`config.mk`:
```
export PLATFORM = ihp-sg13g2
export DESIGN_NAME = lc3_seq_controller_flat
export DESIGN_NICKNAME = d
export VERILOG_FILES = /design/src/rtl/lc3_ctrl_pkg.sv /design/src/rtl/lc3_seq_controller_if.sv /design/src/rtl/lc3_ctrl_decode.sv /design/src/rtl/lc3_seq_controller.sv /design/src/flat_wrapper.sv
export SDC_FILE = /design/constraint.sdc
export NUM_CORES = 1
export LEC_CHECK = 0
export BUFFER_PORTS_ARGS = -buffer_cell sg13g2_buf_2
export CAP_MARGIN = 20
export CELL_PAD_IN_SITES_DETAIL_PLACEMENT = 0
export CELL_PAD_IN_SITES_GLOBAL_PLACEMENT = 2
export CORE_MARGIN = 18
export CORE_UTILIZATION = 32
export CTS_CLUSTER_DIAMETER = 150
export DETAILED_ROUTE_END_ITERATION = 8
export MAX_ROUTING_LAYER = Metal4
export PLACE_DENSITY_LB_ADDON = 0.08
export SLEW_MARGIN = 20
export SYNTH_ARGS = -nofsm -noshare
export SYNTH_HDL_FRONTEND = slang
export SYNTH_SLANG_ARGS = --single-unit
```
`constraint.sdc`:
```
create_clock -name clock -period 1.4 [get_ports clock]
set_clock_uncertainty 0.05 [all_clocks]
set_input_delay 0.21 -clock clock [delete_from_list [all_inputs] [get_ports clock]]
set_output_delay 0.21 -clock clock [all_outputs]
set_load 0.05 [all_outputs]
```
`src/rtl/lc3_ctrl_pkg.sv`:
```
// rtl/lc3_ctrl_pkg.sv - shared types and constants for the LC-3 sequencing controller
// Contents: FSM state enum, execute-stage opcode classes, LC-3 opcode values,
// and the mem_state encodings presented to the memory interface.
package lc3_ctrl_pkg;

    typedef enum logic [2:0] {
        S_IDLE,
        S_FETCH,
        S_DECODE,
        S_EXEC,
        S_MEM_IND,
        S_MEM_RD,
        S_MEM_WR,
        S_WB
    } state_t;

    // Where EXEC hands off to; CLS_NOP covers BR, JMP and unused opcodes,
    // all of which return straight to FETCH.
    typedef enum logic [2:0] {
        CLS_NOP,
        CLS_WB,
        CLS_RD,
        CLS_IND,
        CLS_WR
    } op_class_t;

    localparam logic [3:0] OP_BR  = 4'b0000;
    localparam logic [3:0] OP_ADD = 4'b0001;
    localparam logic [3:0] OP_LD  = 4'b0010;
    localparam logic [3:0] OP_ST  = 4'b0011;
    localparam logic [3:0] OP_AND = 4'b0101;
    localparam logic [3:0] OP_LDR = 4'b0110;
    localparam logic [3:0] OP_STR = 4'b0111;
    localparam logic [3:0] OP_NOT = 4'b1001;
    localparam logic [3:0] OP_LDI = 4'b1010;
    localparam logic [3:0] OP_STI = 4'b1011;
    localparam logic [3:0] OP_JMP = 4'b1100;
    localparam logic [3:0] OP_LEA = 4'b1110;

    localparam logic [1:0] MEM_READ     = 2'd0;
    localparam logic [1:0] MEM_IND_READ = 2'd1;
    localparam logic [1:0] MEM_WRITE    = 2'd2;
    localparam logic [1:0] MEM_IDLE     = 2'd3;

endpackage

```
`src/rtl/lc3_seq_controller_if.sv`:
```
// rtl/lc3_seq_controller_if.sv - handshake and control bus between controller and datapath
// Signals: complete_instr/complete_data memory strobes, IR_Exec and psr from the
// datapath, cnt_load/cnt_load_value to preset the retire counter, and the stage
// enables, PC strobes, mem_state, instr_count and timeout_err from the controller.
// Modports: master = controller side, slave = datapath/memory side.
interface lc3_seq_controller_if;
    logic        complete_instr;
    logic        complete_data;
    logic [15:0] IR_Exec;
    logic [2:0]  psr;
    logic        cnt_load;
    logic [15:0] cnt_load_value;
    logic        enable_fetch;
    logic        enable_decode;
    logic        enable_execute;
    logic        enable_writeback;
    logic        enable_updatePC;
    logic        br_taken;
    logic [1:0]  mem_state;
    logic [15:0] instr_count;
    logic        timeout_err;

    modport master (
        input  complete_instr, complete_data, IR_Exec, psr, cnt_load, cnt_load_value,
        output enable_fetch, enable_decode, enable_execute, enable_writeback,
               enable_updatePC, br_taken, mem_state, instr_count, timeout_err
    );

    modport slave (
        output complete_instr, complete_data, IR_Exec, psr, cnt_load, cnt_load_value,
        input  enable_fetch, enable_decode, enable_execute, enable_writeback,
               enable_updatePC, br_taken, mem_state, instr_count, timeout_err
    );
endinterface

```
`src/rtl/lc3_ctrl_decode.sv`:
```
// rtl/lc3_ctrl_decode.sv - combinational opcode classification and branch evaluation
// Ports: ir (instruction in execute), psr (N,Z,P flags) in;
// op_class (EXEC successor class), is_ldi, br_taken out.
module lc3_ctrl_decode
    import lc3_ctrl_pkg::*;
(
    input  logic [15:0] ir,
    input  logic [2:0]  psr,
    output op_class_t   op_class,
    output logic        is_ldi,
    output logic        br_taken
);

    logic [3:0] opcode;
    logic [2:0] nzp;
    logic       unused_ir_bits;

    assign opcode         = ir[15:12];
    assign nzp            = ir[11:9];
    assign unused_ir_bits = ^ir[8:0];

    always_comb begin
        op_class = CLS_NOP;
        case (opcode)
            OP_ADD, OP_AND, OP_NOT, OP_LEA: op_class = CLS_WB;
            OP_LD, OP_LDR:                  op_class = CLS_RD;
            OP_LDI, OP_STI:                 op_class = CLS_IND;
            OP_ST, OP_STR:                  op_class = CLS_WR;
            default:                        op_class = CLS_NOP;
        endcase
    end

    assign is_ldi   = (opcode == OP_LDI);
    assign br_taken = (opcode == OP_JMP) || ((opcode == OP_BR) && |(nzp & psr));

endmodule

```
`src/rtl/lc3_seq_controller.sv`:
```
// rtl/lc3_seq_controller.sv - LC-3 multi-cycle sequencing FSM with retire counter and handshake timeout
// Ports: clock, reset (async, active-high); bus (master modport): memory completion
// strobes, IR_Exec, psr and counter preset in; stage enables, enable_updatePC,
// br_taken, mem_state, instr_count and sticky timeout_err out.
module lc3_seq_controller
    import lc3_ctrl_pkg::*;
#(
    parameter int unsigned TIMEOUT_CYCLES = 255
) (
    input  logic                 clock,
    input  logic                 reset,
    lc3_seq_controller_if.master bus
);

    localparam int WAIT_W = $clog2(TIMEOUT_CYCLES + 1);

    state_t            state, state_next;
    logic [WAIT_W-1:0] wait_cnt, wait_cnt_next;
    logic [15:0]       count_q;
    logic              timeout_q;
    logic              ind_is_ldi;
    logic              retire;
    logic              in_wait;
    logic              hit_limit;
    op_class_t         exec_class;
    logic              exec_ldi;
    logic              exec_br;

    lc3_ctrl_decode u_decode (
        .ir       (bus.IR_Exec),
        .psr      (bus.psr),
        .op_class (exec_class),
        .is_ldi   (exec_ldi),
        .br_taken (exec_br)
    );

    always_comb begin
        state_next           = state;
        retire               = 1'b0;
        bus.enable_fetch     = 1'b0;
        bus.enable_decode    = 1'b0;
        bus.enable_execute   = 1'b0;
        bus.enable_writeback = 1'b0;
        bus.enable_updatePC  = 1'b0;
        bus.br_taken         = 1'b0;
        bus.mem_state        = MEM_IDLE;
        case (state)
            S_IDLE: state_next = S_FETCH;
            S_FETCH: begin
                bus.enable_fetch = 1'b1;
                if (bus.complete_instr) begin
                    state_next          = S_DECODE;
                    bus.enable_updatePC = 1'b1;
                end
            end
            S_DECODE: begin
                bus.enable_decode = 1'b1;
                state_next        = S_EXEC;
            end
            S_EXEC: begin
                bus.enable_execute  = 1'b1;
                bus.br_taken        = exec_br;
                bus.enable_updatePC = exec_br;
                case (exec_class)
                    CLS_WB:  state_next = S_WB;
                    CLS_RD:  state_next = S_MEM_RD;
                    CLS_IND: state_next = S_MEM_IND;
                    CLS_WR:  state_next = S_MEM_WR;
                    default: begin
                        state_next = S_FETCH;
                        retire     = 1'b1;
                    end
                endcase
            end
            S_MEM_IND: begin
                bus.mem_state = MEM_IND_READ;
                if (bus.complete_data) state_next = ind_is_ldi ? S_MEM_RD : S_MEM_WR;
            end
            S_MEM_RD: begin
                bus.mem_state = MEM_READ;
                if (bus.complete_data) state_next = S_WB;
            end
            S_MEM_WR: begin
                bus.mem_state = MEM_WRITE;
                if (bus.complete_data) begin
                    state_next = S_FETCH;
                    retire     = 1'b1;
                end
            end
            S_WB: begin
                bus.enable_writeback = 1'b1;
                state_next           = S_FETCH;
                retire               = 1'b1;
            end
            default: state_next = S_IDLE;
        endcase
    end

    // wait_cnt holds the number of cycles already spent in the current wait
    // state, so the cycle in which it equals TIMEOUT_CYCLES-1 is the
    // TIMEOUT_CYCLES-th one; the flag is raised on that edge even if the
    // completion strobe arrives in the same cycle.
    assign in_wait   = (state == S_FETCH) || (state == S_MEM_IND) ||
                       (state == S_MEM_RD) || (state == S_MEM_WR);
    assign hit_limit = in_wait && (wait_cnt == WAIT_W'(TIMEOUT_CYCLES - 1));

    always_comb begin
        wait_cnt_next = wait_cnt;
        if (state_next != state)
            wait_cnt_next = '0;
        else if (in_wait && (wait_cnt != WAIT_W'(TIMEOUT_CYCLES)))
            wait_cnt_next = wait_cnt + 1'b1;
    end

    always_ff @(posedge clock or posedge reset) begin
        if (reset) begin
            state      <= S_IDLE;
            wait_cnt   <= '0;
            count_q    <= 16'h0000;
            timeout_q  <= 1'b0;
            ind_is_ldi <= 1'b0;
        end else begin
            state    <= state_next;
            wait_cnt <= wait_cnt_next;
            if (hit_limit)
                timeout_q <= 1'b1;
            if (bus.cnt_load)
                count_q <= bus.cnt_load_value;
            else if (retire)
                count_q <= count_q + 16'h0001;
            // IR_Exec may move on once EXEC is done; MEM_IND needs the opcode.
            if (state == S_EXEC)
                ind_is_ldi <= exec_ldi;
        end
    end

    assign bus.instr_count = count_q;
    assign bus.timeout_err = timeout_q;

endmodule

```
`src/flat_wrapper.sv`:
```
// flat-port wrapper written by rule: the top's interface ports become plain ports
module lc3_seq_controller_flat import lc3_ctrl_pkg::*;
#(
    parameter int unsigned TIMEOUT_CYCLES = 255
)
  (clock, reset, bus_complete_instr, bus_complete_data, bus_IR_Exec, bus_psr, bus_cnt_load, bus_cnt_load_value, bus_enable_fetch, bus_enable_decode, bus_enable_execute, bus_enable_writeback, bus_enable_updatePC, bus_br_taken, bus_mem_state, bus_instr_count, bus_timeout_err);
  lc3_seq_controller_if bus_i ();
  input  logic clock;
  input  logic reset;
  input wire logic [$bits(bus_i.complete_instr)-1:0] bus_complete_instr;
  input wire logic [$bits(bus_i.complete_data)-1:0] bus_complete_data;
  input wire logic [$bits(bus_i.IR_Exec)-1:0] bus_IR_Exec;
  input wire logic [$bits(bus_i.psr)-1:0] bus_psr;
  input wire logic [$bits(bus_i.cnt_load)-1:0] bus_cnt_load;
  input wire logic [$bits(bus_i.cnt_load_value)-1:0] bus_cnt_load_value;
  output wire logic [$bits(bus_i.enable_fetch)-1:0] bus_enable_fetch;
  output wire logic [$bits(bus_i.enable_decode)-1:0] bus_enable_decode;
  output wire logic [$bits(bus_i.enable_execute)-1:0] bus_enable_execute;
  output wire logic [$bits(bus_i.enable_writeback)-1:0] bus_enable_writeback;
  output wire logic [$bits(bus_i.enable_updatePC)-1:0] bus_enable_updatePC;
  output wire logic [$bits(bus_i.br_taken)-1:0] bus_br_taken;
  output wire logic [$bits(bus_i.mem_state)-1:0] bus_mem_state;
  output wire logic [$bits(bus_i.instr_count)-1:0] bus_instr_count;
  output wire logic [$bits(bus_i.timeout_err)-1:0] bus_timeout_err;
  assign bus_i.complete_instr = bus_complete_instr;
  assign bus_i.complete_data = bus_complete_data;
  assign bus_i.IR_Exec = bus_IR_Exec;
  assign bus_i.psr = bus_psr;
  assign bus_i.cnt_load = bus_cnt_load;
  assign bus_i.cnt_load_value = bus_cnt_load_value;
  assign bus_enable_fetch = bus_i.enable_fetch;
  assign bus_enable_decode = bus_i.enable_decode;
  assign bus_enable_execute = bus_i.enable_execute;
  assign bus_enable_writeback = bus_i.enable_writeback;
  assign bus_enable_updatePC = bus_i.enable_updatePC;
  assign bus_br_taken = bus_i.br_taken;
  assign bus_mem_state = bus_i.mem_state;
  assign bus_instr_count = bus_i.instr_count;
  assign bus_timeout_err = bus_i.timeout_err;
  lc3_seq_controller #(.TIMEOUT_CYCLES(TIMEOUT_CYCLES)) u_core (.clock(clock), .reset(reset), .bus(bus_i));
endmodule
```
==> impl_metrics.py, run 1 <==
metrics = {
    "synth": {
        "synth_compound_area_frac": 0.132,
        "synth_comb_area_leader": "simple AND/OR/NAND/NOR gates",
        "synth_most_common_cell": "dfrbpq_1",
        "ys_dominant_reg_cell": "dfrbpq_1",
        "post_synth_mux_area_share": 0.0113,
        "synth_top_area_share": 0.442,
        "yosys.area_share.xor_xnor": 0.0722,
        "synth_top_cells_by_area": "dfrbpq_1, o21ai_1, xnor2_1, nand2_1, a21oi_1",
        "yosys_top_cell_by_area": "dfrbpq_1",
        "seq_area_frac_synth": 0.442,
        "syn-cell-area_mm2": 0.00322,
        "yosys-top-cells-count": "dfrbpq_1, nand2_1, o21ai_1, xnor2_1, a21oi_1",
        "synth.ff_latch_count": 29,
        "avgSynthCellArea_um2": 15.0,
        "synth-simple-area-share": 0.288,
        "synthesis.yosys.warnings": 1,
        "synth_nets": 254,
        "synth_cells": 214,
        "synth_cell_types": 29,
    },
    "layout": {
        "final_cell_count_no_fill": 300,
        "post_layout_utilization_of_the_core": 0.411,
        "layout.cell_area.non_filler_mm2": 0.00404,
        "insertedDiodeCount": 0,
        "nets": 335,
        "syn2layout_area_growth_pct": 25.5,
        "post_route_cells_drive_above_1_share": 0.263,
    },
    "drt": {
        "routed_metal3_length_um": 3220,
        "drt_pre_antenna_iters": 4,
        "wire_per_inst_um": 21.9,
        "dr.first_iter.drc_count": 70,
        "metal2_length_um": 3320,
        "route.antenna.remaining_nets": 0,
        "routed_wirelength_um": 6580,
        "via_per_inst": 5.66,
        "drcViolationCount": 0,
        "via_count": 1698,
        "detailroute.wirelength.metal4_um": 39,
    },
    "clock_network": {
        "holdBufCountCts": 0,
        "clock_tree_from_tritoncts": "built",
        "cts.sinks": 29,
        "cts_root_buffer": "buf_4",
        "insertion_delay_ns": 0.22,
        "clk_pin_slew_worst_paths_ns": 0.04,
        "htreeDepth": 3,
        "ctsLongestPathBuffers": 2,
        "cts-buffers-inserted": 9,
    },
    "global_route": {
        "sum_of_overflow_across_all_layers_after_global_routing": 0,
        "grt_max_degree": 9,
        "grt_usage": 0.0715,
        "vias_in_the_first_global_route": 1835,
        "initial_antenna_violation_count": 0,
        "grt_pass1_wl_um": 10600,
    },
    "power_and_ir_drop": {
        "p_leak_nw": 372,
        "total_power_mw": 2.81,
        "irDropWorstVdd_uv": 4420,
        "power_density_mw_per_mm2": 696,
    },
    "floorplan": {
        "floorplan.die_area_mm2": 0.0186,
        "floorplan.core_area_mm2": 0.00981,
        "die_width_um": 136,
        "tapCellCount": 0,
        "chipHeight_um": 136,
        "io_pins": 65,
        "initial_utilization": 0.328,
        "row_count": 26,
    },
    "sta": {
        "highest_achievable_clock_rate_mhz": 784,
        "unrepaired_setup_endpoints_after_global_routing": "no",
        "timing_worst_slew_pin_value_ns": 0.360,
        "drv_slew": 0,
        "number_of_endpoints_with_negative_hold_slack_in_the_final_report": 0,
        "final.setup.tns_ns": 0,
        "setup_viol": 0,
        "fin_crit_sh": 0.911,
        "maxSlewHeadroom": 0.857,
        "period_needed_ns": 1.28,
        "drv_fanout": 0,
    },
    "worst_setup_path": {
        "crit_slowest_cell": "dfrbpq_2",
        "cp-end-kind": "primary output",
        "critical_path.n_buffers_inverters": 1,
        "setup.worst_path.start_class": "flop",
        "critPathMaxStageDelay_ns": 0.22,
        "cp.required_ns": 1.14,
        "critical_path_type": "flop to primary output",
        "worstPathMaxFanout": 7,
        "timing.critical_path.cells": "nor2b_2, nand2_2, nor4_2, a21o_2, buf_8",
        "crit_family": "simple AND/OR/NAND/NOR gates",
        "worst_ep_arrival_time_ns": 1.02,
    },
    "placed_design": {
        "dpl.cell_count": 279,
        "io_buffers": 55,
        "detailedPlacementHpwl_um": 5210,
        "finalWeightedCongestion": 0.659,
        "dpl-instance-area_mm2": 0.00380,
    },
    "job": {
        "drv.max_cap_violation_count": 0,
    },
    "outcome": {
        "run_status": "completed",
    },
    "worst_hold_path": {
        "hp-class": "input pin to flop",
    },
}
-- timing repair --
action	4_1_cts	5_1_grt
setup endpoints to repair	1	3
pin swaps	0	1
setup buffers	0	5
gates resized for setup	1	3
-- routing by layer --
metal / up-vias / GRT usage / share of wire
Metal1: 943 / - / -
Metal2: 747 / 0.119 / 0.50
Metal3: 8 / 0.0895 / 0.49
Metal4: 0 / 0 / 0.0059
Metal5: - / - / 0
-- worst reg2reg max path: cells and delay by family (launching register included) --
family          cells  stage delay, ns
compound gates      2            0.19
flops               1            0.26
simple gates        2            0.36
buf+inv             1            0.15
xor+xnor            1            0.14
-- sequential cells by signal, indices dropped and copies added, names as in the netlist --
name	count
u_core.bus.instr_count	16
u_core.wait_cnt	8
u_core.bus.timeout_err	1
u_core.state	3
u_core.ind_is_ldi	1
-- cell families after synthesis --
group / after synthesis
xor+xnor: 16
flops: 29
compound gates: 45
buf+inv: 23
simple gates: 99
mux: 2
-- worst paths after layout --
check / end / cells after the start / start / slack (ns)
min in group asynchronous: u_core.bus.instr_count[11] / 2 / reset / 0.29
max in group asynchronous: u_core.bus.instr_count[7] / 3 / reset / 0.73
worst min-delay path: u_core.bus.instr_count[11] / 3 / bus_cnt_load_value[11] / 0.1
worst max-delay path: bus_enable_updatePC / 5 / u_core.state[0] / 0.12
worst min register to register: u_core.bus.timeout_err / 1 / u_core.bus.timeout_err / 0.24
worst max register to register: u_core.bus.instr_count[4] / 6 / u_core.state[2] / 0.14
-- cells in the final DEF, fill, tap and decap left out --
master and n:
buf_2 56, dfrbpq_1 28, nand2_1 26, o21ai_1 25
buf_1 25, inv_1 16, xnor2_1 15, a21oi_1 13
nor3_1 12, nor2_1 11, buf_4 10, nand3_1 9
nor4_1 7, and3_1 5, nor2b_1 5, nand4_1 5
and4_1 4, a22oi_1 3, nand2b_1 3, nor4_2 2
mux2_1 2, and2_1 2, or2_1 2, a21o_1 2
buf_8 2, nor3_2 1, nand2b_2 1, and4_2 1
xor2_1 1, nor2b_2 1, a21oi_2 1, and2_2 1
nand2_2 1, a21o_2 1, dfrbpq_2 1
-- power breakdown --
part / internal, mW / switching (mW) / total [mW]
logic: 0.363 / 0.600 / 0.963
registers: 1.27 / 0.0887 / 1.36
clock network: 0.273 / 0.215 / 0.488
total: 1.91 / 0.903 / 2.81
-- stage by stage --
step / setup slack, ns / hold WS (ns)
global route: 0.00182 / 0.0685
floorplan: -0.0280 / 0.240
finish: 0.124 / 0.0955
global placement: 0.125 / 0.230
CTS: 0.000555 / 0.0808
detailed placement: 0.114 / 0.232
-- final cells by class --
| class | count | area (um^2) |
|---|---|---|
| clock buffer | 13 | 160 |
| sequential | 29 | 1420 |
| fill | 659 | 5780 |
| inverter | 13 | 70.8 |
| clock inverter | 3 | 16.3 |
| timing repair buffer | 80 | 722 |
| multi-input combinational | 162 | 1650 |
(Power assumes the default switching activity.)
==> run 2: changes to the inputs <==
--- a/config.mk
+++ b/config.mk
@@ -11,10 +11,10 @@
 export CELL_PAD_IN_SITES_GLOBAL_PLACEMENT = 2
 export CORE_MARGIN = 18
 export CORE_UTILIZATION = 32
-export CTS_CLUSTER_DIAMETER = 150
 export DETAILED_ROUTE_END_ITERATION = 8
 export MAX_ROUTING_LAYER = Metal4
 export PLACE_DENSITY_LB_ADDON = 0.08
+export REMOVE_ABC_BUFFERS = 1
 export SLEW_MARGIN = 20
 export SYNTH_ARGS = -nofsm -noshare
 export SYNTH_HDL_FRONTEND = slang
==> impl_metrics.py, run 2 (synthesized netlist as in run 1, its figures left out) <==
metrics = {
    "worst_setup_path": {
        "timing.critical_path.cells": "nor2b_2, nand2_2, nor4_2, a21o_1, buf_4",
        "worstPathMaxFanout": 8,
        "crit_start": "u_core.state[0]",
        "crit_slowest_cell": "dfrbpq_2",
        "regToRegSetupSlack_ns": 0.15,
        "cp-end-kind": "primary output",
        "reg2reg_depth": 5,
        "r2r_end": "u_core.bus.instr_count[11]",
        "worst_ep_arrival_time_ns": 1.03,
        "r2r_start": "u_core.bus.instr_count[3]",
        "critical_path_type": "flop to primary output",
        "critPathMaxStageDelay_ns": 0.23,
        "setup.worst_path.start_class": "flop",
        "cp.required_ns": 1.14,
    },
    "global_route": {
        "vias_in_the_first_global_route": 1780,
        "grt_max_degree": 9,
        "grt_usage": 0.0739,
        "sum_of_overflow_across_all_layers_after_global_routing": 0,
        "initial_antenna_violation_count": 0,
        "grt_pass1_wl_um": 10800,
    },
    "floorplan": {
        "row_count": 26,
        "chipHeight_um": 136,
        "floorplan.core_area_mm2": 0.00981,
        "io_pins": 65,
        "initial_utilization": 0.328,
        "tapCellCount": 0,
        "floorplan.die_area_mm2": 0.0186,
        "die_width_um": 136,
    },
    "clock_network": {
        "insertion_delay_ns": 0.22,
        "clock_tree_from_tritoncts": "built",
        "cts.sinks": 29,
        "htreeDepth": 3,
        "cts-buffers-inserted": 9,
        "cts_root_buffer": "buf_4",
        "holdBufCountCts": 0,
        "ctsLongestPathBuffers": 2,
        "clk_pin_slew_worst_paths_ns": 0.04,
    },
    "sta": {
        "fin_crit_sh": 0.922,
        "unrepaired_setup_endpoints_after_global_routing": "no",
        "drv_fanout": 0,
        "period_needed_ns": 1.29,
        "timing_worst_slew_pin_value_ns": 0.369,
        "highest_achievable_clock_rate_mhz": 775,
        "number_of_endpoints_with_negative_hold_slack_in_the_final_report": 0,
        "drv_slew": 0,
        "final.setup.tns_ns": 0,
        "maxSlewHeadroom": 0.853,
        "setup_viol": 0,
    },
    "layout": {
        "layout.cell_area.non_filler_mm2": 0.00397,
        "post_layout_utilization_of_the_core": 0.405,
        "filler_cell_count": 674,
        "final-seq-area_mm2": 0.00142,
        "syn2layout_area_growth_pct": 23.5,
        "layout.cells.most_common": "buf_2",
        "multi_input_comb_area_mm2": 0.00164,
        "post_route_cells_drive_above_1_share": 0.252,
        "insertedDiodeCount": 0,
        "layout_common_cells": "buf_2, dfrbpq_1, nand2_1, o21ai_1, buf_1",
        "nets": 333,
        "final_cell_count_no_fill": 294,
        "largest_register_ffs": 16,
    },
    "placed_design": {
        "detailedPlacementHpwl_um": 5390,
        "finalWeightedCongestion": 0.664,
        "dpl.cell_count": 282,
        "io_buffers": 55,
        "dpl-instance-area_mm2": 0.00380,
    },
    "drt": {
        "via_count": 1664,
        "drcViolationCount": 0,
        "route.antenna.remaining_nets": 0,
        "routed_wirelength_um": 6830,
        "dr.first_iter.drc_count": 89,
        "drt_pre_antenna_iters": 4,
        "via_per_inst": 5.66,
        "wire_per_inst_um": 23.2,
    },
    "power_and_ir_drop": {
        "power_density_mw_per_mm2": 689,
        "irDropWorstVdd_uv": 7620,
        "total_power_mw": 2.74,
        "p_leak_nw": 374,
    },
    "worst_hold_path": {
        "timing.hold.worst_path_depth": 3,
        "worst_min_path_start": "bus_cnt_load_value[7]",
        "hp-class": "input pin to flop",
        "whs_endpoint": "u_core.bus.instr_count[7]",
    },
    "job": {
        "drv.max_cap_violation_count": 0,
    },
    "outcome": {
        "run_status": "completed",
    },
}
[run 2: cell types whose count changed in the layout (fill, tap and decap cells not counted), sizes merged]
| cell | delta |
|---|---|
| buf | -6 |
[run 2: through the flow]
| step | worst slack (ns) | hold WS (ns) |
|---|---|---|
| 5_1_grt | 0.00675 | 0.0845 |
| 3_5_place_dp | 0.109 | 0.227 |
| 6_report | 0.109 | 0.104 |
| 3_3_place_gp | 0.116 | 0.224 |
| 2_1_floorplan | -0.522 | 0.241 |
| 4_1_cts | 0.00780 | 0.0912 |
[run 2: worst max-delay path, delay by kind of cell, from the launching register on]
family          cells  cell delay (ns)
compound gates      1             0.11
buf+inv             1             0.12
flops               1             0.23
simple gates        3             0.36
[run 2: worst max path at each step]
stage	end	slack, ns
final	bus_enable_updatePC	0.11
after global routing	bus_enable_updatePC	0.007
after CTS	bus_enable_updatePC	0.008
after detailed placement	bus_enable_updatePC	0.11
after global placement	u_core.bus.instr_count[4]	0.12
after floorplan	bus_enable_updatePC	-0.52
[run 2: power by group]
part | switching (mW) | internal (mW) | total, mW
combinational | 0.596 | 0.335 | 0.931
clock | 0.210 | 0.241 | 0.452
sequential | 0.0852 | 1.27 | 1.36
total | 0.891 | 1.85 | 2.74
[run 2: layer usage]
layer	routed length (um)	GRT usage
Metal5	0	-
Metal4	29	0
Metal3	3220	0.0895
Metal2	3580	0.127
[run 2: final cells by class]
cell class              instances  share of cell area
multi-input cells             162               0.412
flip-flops and latches         29               0.358
repair buffers                 78               0.175
clock buffers                   9              0.0329
inverters                      13              0.0178
clock inverters                 3             0.00411
[run 2: repair_timing]
action / 4_1_cts / 5_1_grt
setup buffers: 0 / 0
gates resized for setup: 3 / 2
setup endpoints to repair: 2 / 1
pin swaps: 0 / 1
==> run 3: changes to the inputs <==
--- a/config.mk
+++ b/config.mk
@@ -10,7 +10,7 @@
 export CELL_PAD_IN_SITES_DETAIL_PLACEMENT = 0
 export CELL_PAD_IN_SITES_GLOBAL_PLACEMENT = 2
 export CORE_MARGIN = 18
-export CORE_UTILIZATION = 32
+export CORE_UTILIZATION = 34
 export DETAILED_ROUTE_END_ITERATION = 8
 export MAX_ROUTING_LAYER = Metal4
 export PLACE_DENSITY_LB_ADDON = 0.08
==> constraint.sdc (replaced) <==
create_clock -name clock -period 1.6 [get_ports clock]
set_clock_uncertainty 0.05 [all_clocks]
set_input_delay 0.24 -clock clock [delete_from_list [all_inputs] [get_ports clock]]
set_output_delay 0.24 -clock clock [all_outputs]
set_load 0.05 [all_outputs]
==> impl_metrics.py, run 3 (synthesized netlist as in run 1, its figures left out) <==
metrics = {
    "outcome": {
        "run_status": "completed",
    },
    "clock_network": {
        "clock_tree_from_tritoncts": "built",
        "cts-buffers-inserted": 9,
        "cts_setup_buffers": 0,
        "cts.sinks": 29,
        "holdBufCountCts": 0,
        "cts_root_buffer": "buf_4",
        "htreeDepth": 3,
        "clk_pin_slew_worst_paths_ns": 0.04,
        "ctsLongestPathBuffers": 2,
        "insertion_delay_ns": 0.22,
    },
    "sta": {
        "setup_viol": 0,
        "holdWs_ns": 0.131,
        "final_critical_path_setup_slack_ns": 0.188,
        "drv_fanout": 0,
        "maxSlewHeadroom": 0.853,
        "unrepaired_setup_endpoints_after_global_routing": "no",
        "timing_worst_slew_pin_value_ns": 0.370,
        "highest_achievable_clock_rate_mhz": 708,
        "fin_crit_sh": 0.883,
        "number_of_endpoints_with_negative_hold_slack_in_the_final_report": 0,
        "period_needed_ns": 1.41,
        "drv_slew": 0,
    },
    "drt": {
        "metal2_length_um": 3530,
        "drcViolationCount": 0,
        "routed_wirelength_um": 6680,
        "via_per_inst": 5.61,
        "routed.top_layer": "Metal4",
        "drt_pre_antenna_iters": 4,
        "wire_per_inst_um": 23.2,
        "detailroute.wirelength.metal4_um": 17,
        "routed_metal3_length_um": 3130,
        "dr.first_iter.drc_count": 68,
        "via_count": 1617,
        "route.antenna.remaining_nets": 0,
    },
    "floorplan": {
        "io_pins": 65,
        "floorplan.die_area_mm2": 0.0178,
        "die_width_um": 133,
        "row_count": 25,
        "initial_utilization": 0.351,
        "chipHeight_um": 133,
        "tapCellCount": 0,
        "floorplan.core_area_mm2": 0.00916,
    },
    "worst_hold_path": {
        "timing.hold.worst_path_depth": 3,
        "hp-class": "input pin to flop",
    },
    "layout": {
        "insertedDiodeCount": 0,
        "layout_common_cells": "buf_2, dfrbpq_1, nand2_1, o21ai_1, inv_1",
        "post_layout_utilization_of_the_core": 0.426,
        "syn2layout_area_growth_pct": 21.4,
        "largest_register_ffs": 16,
        "filler_cell_count": 593,
        "layout.cell_area.non_filler_mm2": 0.00391,
        "layout.cells.most_common": "buf_2",
        "post_route_cells_drive_above_1_share": 0.253,
        "nets": 327,
        "final_cell_count_no_fill": 288,
    },
    "worst_setup_path": {
        "reg2reg_depth": 6,
        "cp-end-kind": "primary output",
        "cp.required_ns": 1.31,
        "worstPathMaxFanout": 5,
        "setup.worst_path.start_class": "flop",
        "critical_path_type": "flop to primary output",
        "worst_ep_arrival_time_ns": 1.12,
    },
    "placed_design": {
        "placement.setup.worst_slack_ns": 0.223,
        "dpl-instance-area_mm2": 0.00374,
        "dpl.cell_count": 276,
        "io_buffers": 55,
        "detailedPlacementHpwl_um": 5280,
        "finalWeightedCongestion": 0.664,
    },
    "global_route": {
        "sum_of_overflow_across_all_layers_after_global_routing": 0,
        "grt_pass1_wl_um": 10600,
        "initial_antenna_violation_count": 0,
        "grt_usage": 0.0753,
        "vias_in_the_first_global_route": 1775,
        "grt_max_degree": 9,
    },
    "power_and_ir_drop": {
        "irDropWorstVdd_uv": 3790,
        "power_density_mw_per_mm2": 600,
        "p_leak_nw": 341,
    },
    "job": {
        "drv.max_cap_violation_count": 0,
    },
}
[run 3: critical path, cell delays in order, from the launching register on]
cell      delay, ns
dfrbpq_1       0.21
nor2b_2        0.16
nand2_2        0.11
nor4_2         0.17
a21o_1         0.11
buf_2          0.14
[run 3: routing by layer]
layer   global-route usage  vias up
Metal2               0.130      695
Metal3              0.0906        6
Metal5                   -        -
Metal1                   -      916
Metal4                   0        0
[run 3: cell type report]
| cell class | instances | area, um^2 | area share |
|---|---|---|---|
| inverter | 13 | 70.8 | 0.0181 |
| clock inverter | 3 | 16.3 | 0.00418 |
| timing repair buffer | 72 | 631 | 0.162 |
| clock buffer | 9 | 131 | 0.0334 |
| multi-input combinational | 162 | 1640 | 0.419 |
| sequential | 29 | 1420 | 0.364 |
[run 3: final timing paths]
check / from / end / slack, ns
worst max-delay path: u_core.state[0] / bus_enable_updatePC / 0.19
worst min-delay path: bus_cnt_load_value[7] / u_core.bus.instr_count[7] / 0.13
worst max register to register: u_core.state[2] / u_core.bus.instr_count[11] / 0.30
worst min register to register: u_core.bus.timeout_err / u_core.bus.timeout_err / 0.23
max in group asynchronous: reset / u_core.bus.instr_count[15] / 0.91
min in group asynchronous: reset / u_core.bus.instr_count[2] / 0.29
[run 3: where the power goes]
part           internal (mW)  total (mW)  switching (mW)
Clock                  0.211       0.392           0.181
Sequential              1.11        1.19          0.0828
Combinational          0.260       0.761           0.501
Total                   1.58        2.35           0.765
[run 3: timing repair]
action,CTS,global route
endpoints found under the setup margin,1,2
gates resized for setup,1,2
cloned,0,0
hold endpoints to repair,0,0
[run 3: through the flow]
step	setup TNS, ns	total power, mW
floorplan	-0.352	1.69
global route	0	2.50
finish	0	2.35
CTS	0	2.37
global placement	0	1.96
detailed placement	0	1.97
